## config.mk

```make
export PLATFORM = ihp-sg13g2
export DESIGN_NAME = rename_rat
export DESIGN_NICKNAME = d
export VERILOG_FILES = /design/src/rtl/core_pkg.sv /design/src/rtl/rat_array.sv /design/src/rtl/rename_rat.sv
export SDC_FILE = /design/constraint.sdc
export NUM_CORES = 1
export LEC_CHECK = 0
export BUFFER_PORTS_ARGS = -buffer_cell sg13g2_buf_1
export CORE_MARGIN = 30
export CORE_UTILIZATION = 50
export CTS_BUF_LIST = sg13g2_buf_8
export DETAILED_ROUTE_END_ITERATION = 7
export GPL_ROUTABILITY_DRIVEN = 0
export PLACE_DENSITY_LB_ADDON = 0.1
export SLEW_MARGIN = 20
export SYNTH_ARGS = -nofsm -noshare
export SYNTH_HDL_FRONTEND = slang
export SYNTH_SLANG_ARGS = --single-unit
```

## constraint.sdc

```tcl
create_clock -name clk -period 1.7 [get_ports clk]
set_input_delay 0.255 -clock clk [delete_from_list [all_inputs] [get_ports clk]]
set_output_delay 0.255 -clock clk [all_outputs]
set_load 0.02 [all_outputs]
```

## src/rtl/core_pkg.sv

```systemverilog
// Shared core types and sizing for the rename stage and its RAT storage.
package core_pkg;
  localparam int PREGS     = 64;
  localparam int ARCH_REGS = 32;
  localparam int ZERO_REG  = 31;
  localparam int PTAG_W    = $clog2(PREGS);

  typedef logic [PTAG_W-1:0] phys_t;
  typedef logic [4:0]        arch_t;
  typedef logic [ARCH_REGS-1:0][PTAG_W-1:0] rat_t;

  function automatic phys_t identity_tag(input int idx);
    return phys_t'(idx);
  endfunction
endpackage

```

## src/rtl/rat_array.sv

```systemverilog
// 32-entry arch->phys map: three async read ports, one write port and a bulk load.
// Entry ZERO_REG is a constant; writes and loads to it are ignored.
module rat_array
  import core_pkg::*;
(
  input  logic  clk,
  input  logic  reset,
  input  arch_t rd_addr_a,
  input  arch_t rd_addr_b,
  input  arch_t rd_addr_c,
  output phys_t rd_data_a,
  output phys_t rd_data_b,
  output phys_t rd_data_c,
  input  logic  wr_en,
  input  arch_t wr_addr,
  input  phys_t wr_data,
  input  logic  load_en,
  input  rat_t  load_data,
  output rat_t  rat_state
);

  genvar gi;
  generate
    for (gi = 0; gi < ARCH_REGS; gi++) begin : g_entry
      if (gi == ZERO_REG) begin : g_zero
        assign rat_state[gi] = identity_tag(ZERO_REG);
      end else begin : g_flop
        phys_t entry_reg;
        // Bulk load wins over the single write so a flush fully replaces state.
        always_ff @(posedge clk or negedge reset) begin
          if (!reset) begin
            entry_reg <= identity_tag(gi);
          end else if (load_en) begin
            entry_reg <= load_data[gi];
          end else if (wr_en && (wr_addr == arch_t'(gi))) begin
            entry_reg <= wr_data;
          end
        end
        assign rat_state[gi] = entry_reg;
      end
    end
  endgenerate

  assign rd_data_a = rat_state[rd_addr_a];
  assign rd_data_b = rat_state[rd_addr_b];
  assign rd_data_c = rat_state[rd_addr_c];

endmodule

```

## src/rtl/rename_rat.sv

```systemverilog
// Single-wide rename: speculative + committed RAT, free-list pop handshake and a
// registered output stage towards dispatch/ROB.
module rename_rat
  import core_pkg::*;
(
  input  logic  clk,
  input  logic  reset,
  input  logic  ren_valid,
  output logic  ren_ready,
  input  arch_t ren_rs1_arch,
  input  arch_t ren_rs2_arch,
  input  arch_t ren_rd_arch,
  input  logic  ren_rd_wr,
  output logic  fl_alloc_en,
  input  phys_t fl_alloc_phys,
  input  logic  fl_alloc_valid,
  output logic  out_valid,
  input  logic  out_ready,
  output phys_t out_rs1_phys,
  output phys_t out_rs2_phys,
  output phys_t out_rd_phys,
  output phys_t out_old_rd_phys,
  output logic  out_rd_alloc,
  input  logic  cm_en,
  input  arch_t cm_rd_arch,
  input  phys_t cm_rd_phys,
  input  logic  flush
);

  logic  need_alloc;
  logic  fire;
  phys_t spec_rs1;
  phys_t spec_rs2;
  phys_t spec_rd;
  rat_t  spec_state;
  rat_t  commit_state;
  rat_t  flush_load;
  phys_t commit_rd_a;
  phys_t commit_rd_b;
  phys_t commit_rd_c;

  assign need_alloc  = ren_rd_wr && (ren_rd_arch != arch_t'(ZERO_REG));
  assign ren_ready   = !flush && (!out_valid || out_ready) && (!need_alloc || fl_alloc_valid);
  assign fire        = ren_valid && ren_ready;
  assign fl_alloc_en = fire && need_alloc;

  // Restore image: committed map with this cycle's commit folded in.
  always_comb begin
    flush_load = commit_state;
    if (cm_en) begin
      flush_load[cm_rd_arch] = cm_rd_phys;
    end
  end

  rat_array u_spec_rat (
    .clk       (clk),
    .reset     (reset),
    .rd_addr_a (ren_rs1_arch),
    .rd_addr_b (ren_rs2_arch),
    .rd_addr_c (ren_rd_arch),
    .rd_data_a (spec_rs1),
    .rd_data_b (spec_rs2),
    .rd_data_c (spec_rd),
    .wr_en     (fl_alloc_en),
    .wr_addr   (ren_rd_arch),
    .wr_data   (fl_alloc_phys),
    .load_en   (flush),
    .load_data (flush_load),
    .rat_state (spec_state)
  );

  rat_array u_commit_rat (
    .clk       (clk),
    .reset     (reset),
    .rd_addr_a (cm_rd_arch),
    .rd_addr_b (ren_rs1_arch),
    .rd_addr_c (ren_rs2_arch),
    .rd_data_a (commit_rd_a),
    .rd_data_b (commit_rd_b),
    .rd_data_c (commit_rd_c),
    .wr_en     (cm_en),
    .wr_addr   (cm_rd_arch),
    .wr_data   (cm_rd_phys),
    .load_en   (1'b0),
    .load_data (spec_state),
    .rat_state (commit_state)
  );

  // RAT write and output capture share one edge, so a dependent in the next
  // cycle already reads the new tag without any bypass.
  always_ff @(posedge clk or negedge reset) begin
    if (!reset) begin
      out_valid       <= 1'b0;
      out_rs1_phys    <= '0;
      out_rs2_phys    <= '0;
      out_rd_phys     <= '0;
      out_old_rd_phys <= '0;
      out_rd_alloc    <= 1'b0;
    end else if (flush) begin
      out_valid <= 1'b0;
    end else if (fire) begin
      out_valid       <= 1'b1;
      out_rs1_phys    <= spec_rs1;
      out_rs2_phys    <= spec_rs2;
      out_old_rd_phys <= spec_rd;
      out_rd_phys     <= need_alloc ? fl_alloc_phys : spec_rd;
      out_rd_alloc    <= need_alloc;
    end else if (out_ready) begin
      out_valid <= 1'b0;
    end
  end

endmodule
```

==> results of run 1 <==
[cells in the final DEF, fill, tap and decap left out, drive strengths merged, types with 14 or more instances in the layout]
| cell type | Yosys | final |
|---|---|---|
| a21oi | 78 | 78 |
| nor3 | 25 | 25 |
| inv | 71 | 72 |
| o21ai | 102 | 102 |
| mux2 | 468 | 468 |
| nor2b | 18 | 18 |
| nand2b | 33 | 33 |
| nor2 | 183 | 183 |
| a221oi | 29 | 29 |
| or2 | 14 | 14 |
| mux4 | 107 | 107 |
| nand2 | 82 | 82 |
| a21o | 38 | 38 |
| nand3 | 19 | 19 |
| dfrbpq | 398 | 398 |
| a22oi | 31 | 31 |
| buf | 224 | 503 |
[stage by stage]
| step | setup TNS (ns) | cell area [um2] |
|---|---|---|
| floorplan | 0 | 40700 |
| global route | 0 | 44200 |
| finish | 0 | 44200 |
| detailed placement | -2.22 | 42700 |
| global placement | -1.69 | 42700 |
| CTS | 0 | 44200 |
[how the worst min path moves through the flow]
stage	start	to	slack (ns)	cells past startpoint
floorplan	u_commit_rat.g_entry[15].g_flop.entry_reg[2]	u_commit_rat.g_entry[15].g_flop.entry_reg[2]	0.27	2
global placement	out_rs1_phys[0]	out_rs1_phys[0]	0.27	2
detailed placement	out_old_rd_phys[0]	out_old_rd_phys[0]	0.28	2
CTS	cm_rd_phys[4]	u_commit_rat.g_entry[24].g_flop.entry_reg[4]	0.17	3
global route	cm_rd_phys[4]	u_commit_rat.g_entry[24].g_flop.entry_reg[4]	0.19	3
finish	cm_rd_phys[4]	u_commit_rat.g_entry[24].g_flop.entry_reg[4]	0.22	3
[power by group through the flow]
stage | clock network, mW | logic (mW) | registers, mW
2_1_floorplan | 0 | 2.68 | 15.4
4_1_cts | 5.20 | 4.01 | 15.6
5_1_grt | 5.50 | 4.36 | 15.7
6_report | 5.21 | 4.06 | 15.6
3_5_place_dp | 0 | 3.98 | 15.7
3_3_place_gp | 0 | 3.96 | 15.7
[cells in the mapped netlist (2+ instances only)]
cell	number	area [um2]
nand4_1	5	54.4
inv_1	69	376
nand2b_1	33	299
or3_1	4	50.8
buf_2	96	871
inv_2	2	14.5
buf_4	17	247
nand2_1	82	595
nand3b_1	5	63.5
or2_1	14	127
dfrbpq_1	398	19500
a21oi_1	78	708
nor3_1	25	227
buf_1	106	769
mux4_1	107	4080
nor4_1	4	43.5
o21ai_1	102	925
a22oi_1	31	336
buf_8	5	118
mux2_1	468	8490
nor2b_1	18	163
a21o_1	37	470
nand3_1	19	172
and2_1	10	90.7
nor2_2	7	76.2
nor2_1	176	1280
and3_1	5	63.5
a221oi_1	29	421
[timing repair]
action	in CTS	in global routing
endpoints found under the setup margin	0	2
gates resized for setup	0	5
hold buffers	0	0
[worst min-delay path, delay by kind of cell]
family / cells / cell delay [ns]
buffers and inverters: 2 / 0.12
multiplexers: 1 / 0.13
[kinds of logic after synthesis]
family / Yosys count / synth area share, %
compound gates: 278 / 7.07
buf+inv: 295 / 5.89
flops: 398 / 47.9
mux: 575 / 30.9
simple gates: 409 / 8.21
[routing by layer]
layer | GRT usage [%] | share of wire (%) | up-vias
Metal5 | 0.191 | 0.65 | -
Metal4 | 0.351 | 3.6 | 33
Metal3 | 21.5 | 51 | 510
Metal2 | 25.0 | 45 | 8277
Metal1 | - | - | 7967
[cell type report]
| type | instances | area (um2) | area share (%) |
|---|---|---|---|
| antenna | 1 | 5.44 | 0.0123 |
| clock buffer | 65 | 1530 | 3.47 |
| clock inverter | 1 | 7.26 | 0.0164 |
| inverter | 71 | 390 | 0.882 |
| multi-input combinational | 1262 | 18800 | 42.5 |
| sequential | 398 | 19500 | 44.1 |
| timing repair buffer | 438 | 4010 | 9.06 |
==> impl_results.md, run 1 <==
* TAP cells at 0
* Net count, final at 2,270
* Tmin final at ~1.6 ns
* Seq cells post-synth at roughly 400
* Sw Ratio at approximately a fifth
* Worst skew pair latency at 0.33 ns
* # rows at 75
* DRT Wirelength at around 110,000 um
* CTS tree: done
* CP delay by family, top: buffers and inverters
* Max-fanout violation count at 0
* Mean Syn Cell Area at 20.8 um2
* Synthesized instance count at 1,955
* DRC viols at 0
* CP Launch Type: primary input
* Metal2 WL at between 40,000 and 50,000 um
* Internal power at between 15 and 20 mW
* Initial DRC count at ~1.1k
* WHS at between 0.2 and 0.25 ns
* Cell count along the critical path at 7
* Status: complete, no violations
* CP Data Arrival Time at about 1.4 ns
* Register area share after synthesis at 47.9%
* RR Startpoint: out_valid
* Syn. warnings at 1
* Area Growth Syn to Fin at 8.72%
* Layout fillers at ~4.2k
* Slew HR at 72.1%
* Min-delay worst type: primary input to register
* Clock share of power at between 20% and 30%
* RSZ-0062 raised after global routing: no
* Unique masters post-synth at 31
* Clk pin slew, worst setup/hold paths at around 0.030 ns
* CTS buffer count at roughly 60
* # IOs at 68
* R2R Setup Slk at 0.19 ns
* CP Capture Type: primary output
* Post-Syn Area at around 41,000 um2
* Die Y at about 350 um
* R2r worst-path depth at 7
* CP Capture Point: ren_ready
* Ys flop type: dfrbpq_1
* CP cell instances: buf_1 -> and2_1 -> buf_4 -> a21oi_1 -> buf_1 -> a21oi_1 -> buf_1
* Most used cell along the critical path: buf_1
* Slowest stage cell on the critical path: buf_4
* Crit-path max FO at 8
* Share of cells above drive strength 1 at 9.57%
* Post-route ant nets at 0
* Final worst slack at around 0.086 ns
* Net load switching power at roughly 5.3 mW
* Non-filler cells, final at ~2.2k
* Seq pwr share at 62.8%
* Clk_skew at ~0.013 ns
* Max IR drop VDD at 7.54 mV
* Total track usage at a little under an eighth
* Placed insts at between 2k and 2.5k
* Worst slew pin tran at 0.700 ns
* Wire length of the first global-routing pass at around 150,000 um
* Routed length on Metal3 at approximately 55,000 um
* Setup CP Type: primary input to primary output
* Critical Path RT at between 1 and 1.5 ns
* Drt pass-1 iters at 5
* MaxCap Viol Count at 0
* Metal4 WL at 3880 um
* Dpl hpwl at between 80,000 and 90,000 um
* H-tree levels at 3
* Largest net degree at the start of global routing at 9
* Clock sink total at between 300 and 400
* Initial Util at roughly half
* Final hold violation count at 0
* Via count at ~17k
* Vias in the first global route at between 15k and 20k
* Drt wl/cell at slightly below 50 um
* Clock tree buffer depth at 3
* Syn Nets at between 1.5k and 2k
* Logic pwr share at 16.3%
* Crit-path max cell delay at between 0.15 and 0.2 ns
* CP Buf/Inv Count at 4
* Port Buffers at 67
* Clock Root Buffer: buf_8
* Final Cycle Share at 94.9%
* Die ar. at about 120,000 um2
* Vias per cell at between 7 and 8
* Total Power at approximately 25 mW
* Dpl ws at -0.0968 ns
* Grt ovf at 0
* Initial antenna violation count at 0
* CORE AREA at 80,700 um2
* Postcts setup bufs at 0
* PwrDens at about 560 nW/um2
* Fmax at 0.620 GHz
* Worst R2R End: u_spec_rat.g_entry[23].g_flop.entry_reg[3]
* Final core occ at between 50% and 60%
* Critical Path Start: ren_rd_arch[1]
* Die W at 345 um
* Leakage at between 2000 and 3000 nW
* Final slew viol count at 0
* Final Setup Violations at 0
No activity file was read; power rests on OpenSTA's default activity.
==> run 2, diff against run 1 <==
Settings changed: RECOVER_POWER set to 100, SLEW_MARGIN 20 to 5.
==> impl_results.md, run 2 (synthesis results as in run 1) <==
* Postcts setup bufs at 0
* CP Data Arrival Time at 1.89 ns
* Die W at around 350 um
* Via count at about 17k
* DRT Wirelength at 108,000 um
* Die ar. at around 120,000 um2
* Drt pass-1 iters at 5
* Design Area, Final at approximately 44,000 um2
* Vias per cell at approximately 7.5
* Port Buffers at between 60 and 70
* Crit-path max FO at 8
* Clock tree buffer depth at 3
* Leakage at between 2000 and 3000 nW
* Final Setup Violations at 0
* MaxCap Viol Count at 0
* DRC viols at 0
* TAP cells at 0
* Drt wl/cell at 48.1 um
* Worst slew pin tran at 0.698 ns
* Dpl hpwl at ~87,000 um
* Post-route ant nets at 0
* Grt ovf at 0
* PwrDens at around 570 nW/um2
* Fmax at between 0.5 and 0.6 GHz
* Vias in the first global route at around 18k
* Slew HR at around 72%
* Final Cycle Share at around 100%
* Metal2 WL at 48,500 um
* Die Y at approximately 350 um
* Min-delay worst type: primary input to register
* Final slew viol count at 0
* # IOs at 68
* R2r worst-path depth at 8
* Setup TNS at 0 ns
* Dpl cell area at 42,700 um2
* Commonest non-fill, non-tap cell in the layout: mux2_1
* Initial DRC count at approximately 1,000
* Worst skew pair latency at 0.33 ns
* Final worst slack at approximately 0.0061 ns
* Area Growth Syn to Fin at 7.75%
* # rows at 75
* Routed length on Metal3 at 54,700 um
* Clk_skew at roughly 0.014 ns
* Setup CP Type: primary input to register
* Hold Path Cell Cnt at 3
* H-tree levels at 3
* Share of cells above drive strength 1 at 6.62%
* Most frequent cells in the layout: mux2_1 (468), dfrbpq_1 (398), buf_1 (362)
* CORE AREA at between 80,000 and 90,000 um2
* CTS buffer count at 59
* CP Capture Type: register
* Wire length of the first global-routing pass at approximately 150,000 um
* Clock Root Buffer: buf_8
* Largest net degree at the start of global routing at 9
* Dpl ws at -0.0968 ns
* Initial Util at approximately half
* Net count, final at ~2.3k
* Critical Path RT at approximately 1.9 ns
* Max-fanout violation count at 0
* Max IR drop VDD at 7.18 mV
* CTS tree: done
* CP Launch Type: primary input
* Clk pin slew, worst setup/hold paths at 0.03 ns
* Final core occ at between 50% and 60%
* Clock sink total at 398
* Initial antenna violation count at 0
* Tmin final at 1.69 ns
* R2R Setup Slk at about 0.090 ns
* DR top layer: Metal5
* Final hold violation count at 0
* RSZ-0062 raised after global routing: no
* Total track usage at between 10% and 20%
* Status: complete, no violations
* Metal4 WL at about 3700 um
run 2: changes by cell type in the layout (fill, tap and decap cells not counted):
cell / delta
buf_1: +60
buf_2: -33
buf_4: -14
buf_8: -13
nor2_1: +6
nor2_2: -6
run 2: repair_timing:
| item | in CTS | in global routing |
|---|---|---|
| hold buffers | 0 | 0 |
| gates resized for setup | 0 | 5 |
| endpoints found under the setup margin | 0 | 2 |
run 2: worst paths after layout:
kind / to / startpoint
setup reg to reg: u_spec_rat.g_entry[20].g_flop.entry_reg[3] / out_valid
setup / recovery: out_rd_phys[3] / ren_rd_arch[1]
min in group asynchronous: u_commit_rat.g_entry[6].g_flop.entry_reg[5] / reset
hold reg to reg: out_rs1_phys[0] / out_rs1_phys[0]
hold / removal: u_commit_rat.g_entry[24].g_flop.entry_reg[4] / cm_rd_phys[4]
max in group asynchronous: u_commit_rat.g_entry[26].g_flop.entry_reg[1] / reset
run 2: through the flow:
stage	std cells	hold slack, ns	total power, mW
floorplan	1955	0.269	18.1
global placement	2169	0.273	19.7
detailed placement	2169	0.278	19.7
CTS	2235	0.174	24.8
global route	2235	0.190	25.6
finish	2236	0.224	24.9
run 2: final cells by class:
| class | instances | area, um2 |
|---|---|---|
| Inverter | 71 | 390 |
| Sequential cell | 398 | 19500 |
| Antenna cell | 1 | 5.44 |
| Clock buffer | 65 | 1530 |
| Fill cell | 4265 | 36900 |
| Multi-Input combinational cell | 1262 | 18800 |
| Clock inverter | 1 | 7.26 |
| Timing Repair Buffer | 438 | 3630 |
run 2: critical path, stage by stage:
cell     delay, ns
buf_1         0.14
buf_1         0.28
buf_2         0.29
mux4_1        0.26
or2_1         0.10
nand3_1       0.13
a22oi_1       0.25
nand2_1       0.10
a22oi_1       0.08
run 2: routing by layer:
metal / global-route usage [%] / vias up
Metal1: - / 7970
Metal2: 25.0 / 8237
Metal3: 21.5 / 478
Metal4: 0.351 / 29
Metal5: 0.191 / -
run 2: power by group:
group | total (mW) | switching [mW] | internal (mW)
logic | 4.03 | 2.03 | 2.00
clock network | 5.21 | 2.40 | 2.81
registers | 15.6 | 0.851 | 14.8
==> run 3, diff against run 2 <==
Settings changed: MAX_ROUTING_LAYER set to Metal4.
==> impl_results.md, run 3 (synthesis results as in run 1) <==
* Dpl hpwl at 87,100 um
* Setup CP Type: primary input to register
* Tmin final at 1.64 ns
* Max-fanout violation count at 0
* Clock Root Buffer: buf_8
* Share of cells above drive strength 1 at around 6.5%
* Non-filler cells, final at roughly 2.2k
* Setup TNS at 0 ns
* Fmax at ~0.61 GHz
* Status: complete, no violations
* Post-route ant nets at 0
* CP Data Arrival Time at between 1.5 and 2 ns
* CP cell instances: buf_1 -> buf_1 -> nor2b_1 -> buf_8 -> buf_1 -> a21oi_1 -> buf_1 -> mux2_1
* Commonest non-fill, non-tap cell in the layout: mux2_1
* Area used by multi-input combinational logic at 18,800 um2
* Area Growth Syn to Fin at 7.78%
* Die W at 345 um
* CP Capture Type: register
* MaxCap Viol Count at 0
* Final hold violation count at 0
* Worst slew pin tran at ~0.76 ns
* PwrDens at roughly 570 nW/um2
* Initial DRC count at 1,065
* Final slew viol count at 0
* Clk pin slew, worst setup/hold paths at around 0.030 ns
* Via count at 16.8k
* Slew HR at between 60 and 70%
* Min-delay worst type: primary input to register
* Drt pass-1 iters at 5
* # rows at 75
* DRT Wirelength at 107,000 um
* Sequential Area at between 15,000 and 20,000 um2
* Total track usage at ~16%
* CTS buffer count at around 60
* Initial Util at between 50% and 60%
* Layout fillers at 4,262
* CTS tree: done
* Largest net degree at the start of global routing at 9
* Worst skew pair latency at about 0.33 ns
* CP delay by family, top: buffers and inverters
* Most used cell along the critical path: buf_1
* Die Y at 345 um
* Vias in the first global route at about 18k
* Slowest stage cell on the critical path: buf_1
* TAP cells at 0
* Final Setup Violations at 0
* Max IR drop VDD at between 7 and 8 mV
* H-tree levels at 3
* CP Launch Type: primary input
* Drt wl/cell at ~48 um
* Wire length of the first global-routing pass at around 150,000 um
* Critical Path RT at roughly 1.9 ns
* Final Cycle Share at between 90% and 100%
* Crit-path max FO at 8
* Clk_skew at 0.0144 ns
* Hold-fix buffers at CTS at 0
* Die ar. at approximately 120,000 um2
* CORE AREA at approximately 81,000 um2
* N_diodes at 0
* Vias per cell at between 7 and 8
* # IOs at about 70
* Leakage at 2580 nW
* WHS at ~0.21 ns
* CP Buf/Inv Count at 5
* Most frequent cells in the layout: mux2_1 (468), dfrbpq_1 (398), buf_1 (364)
* Clock sink total at approximately 400
* Grt ovf at 0
* DRC viols at 0
* Total Power at 24.9 mW
* Clock tree buffer depth at 3
* Net count, final at 2,270
* Crit-path max cell delay at around 0.29 ns
* Placed insts at roughly 2.2k
* Port Buffers at 67
* Initial antenna violation count at 0
* RSZ-0062 raised after global routing: no
==> run 3: cell count changes in the layout (fill, tap and decap cells not counted), sizes merged <==
cell	previous run	this run
antennanp	1	0
==> run 3: timing repair <==
action | CTS | global route
setup endpoints to repair | 0 | 2
setup buffers | 0 | 0
gates resized for setup | 0 | 5
==> run 3: routing by layer <==
layer	track usage [%]	vias up	wire (um)
Metal1	-	7969	-
Metal2	25.0	8277	48200
Metal3	21.7	508	55300
Metal4	0.398	0	3950
Metal5	-	-	0
==> run 3: area by class of cell <==
| cell class | count | area share, % |
|---|---|---|
| Clock inverter | 1 | 0.0166 |
| Timing Repair Buffer | 438 | 8.35 |
| Clock buffer | 65 | 3.50 |
| Multi-Input combinational cell | 1262 | 42.8 |
| Inverter | 71 | 0.890 |
| Sequential cell | 398 | 44.5 |
==> run 3: final timing paths <==
kind,startpoint,to,slack (ns),cells past startpoint
max in group asynchronous,reset,u_commit_rat.g_entry[26].g_flop.entry_reg[1],0.42,5
hold / removal,cm_rd_phys[4],u_commit_rat.g_entry[24].g_flop.entry_reg[4],0.21,3
min in group asynchronous,reset,u_commit_rat.g_entry[6].g_flop.entry_reg[5],0.31,2
setup / recovery,ren_rd_arch[1],u_spec_rat.g_entry[14].g_flop.entry_reg[5],0.06,8
setup reg to reg,out_valid,u_spec_rat.g_entry[30].g_flop.entry_reg[2],0.08,7
hold reg to reg,out_old_rd_phys[0],out_old_rd_phys[0],0.28,2
==> run 3: worst register-to-register path, delay by kind of cell (launching register included) <==
kind                   cells  stage delay (ns)
AO/OA/AOI/OAI              2             0.33
buffers and inverters      1             0.18
flip-flops                 1             0.18
multiplexers               1             0.15
AND/OR/NAND/NOR            3             0.67
==> run 3: power by group <==
group	internal (mW)	switching, mW
Sequential	14.8	0.848
Combinational	2.00	2.03
Clock	2.81	2.41
==> run 3: through the flow <==
step           instance area [um2]  util [%]  setup WS [ns]
6_report                     43800      54.3         0.0571
5_1_grt                      43800      54.3         0.0128
4_1_cts                      44200      54.8         0.0131
3_5_place_dp                 42700      52.9        -0.0968
3_3_place_gp                 42700      52.9        -0.0917
2_1_floorplan                40700         -          0.292
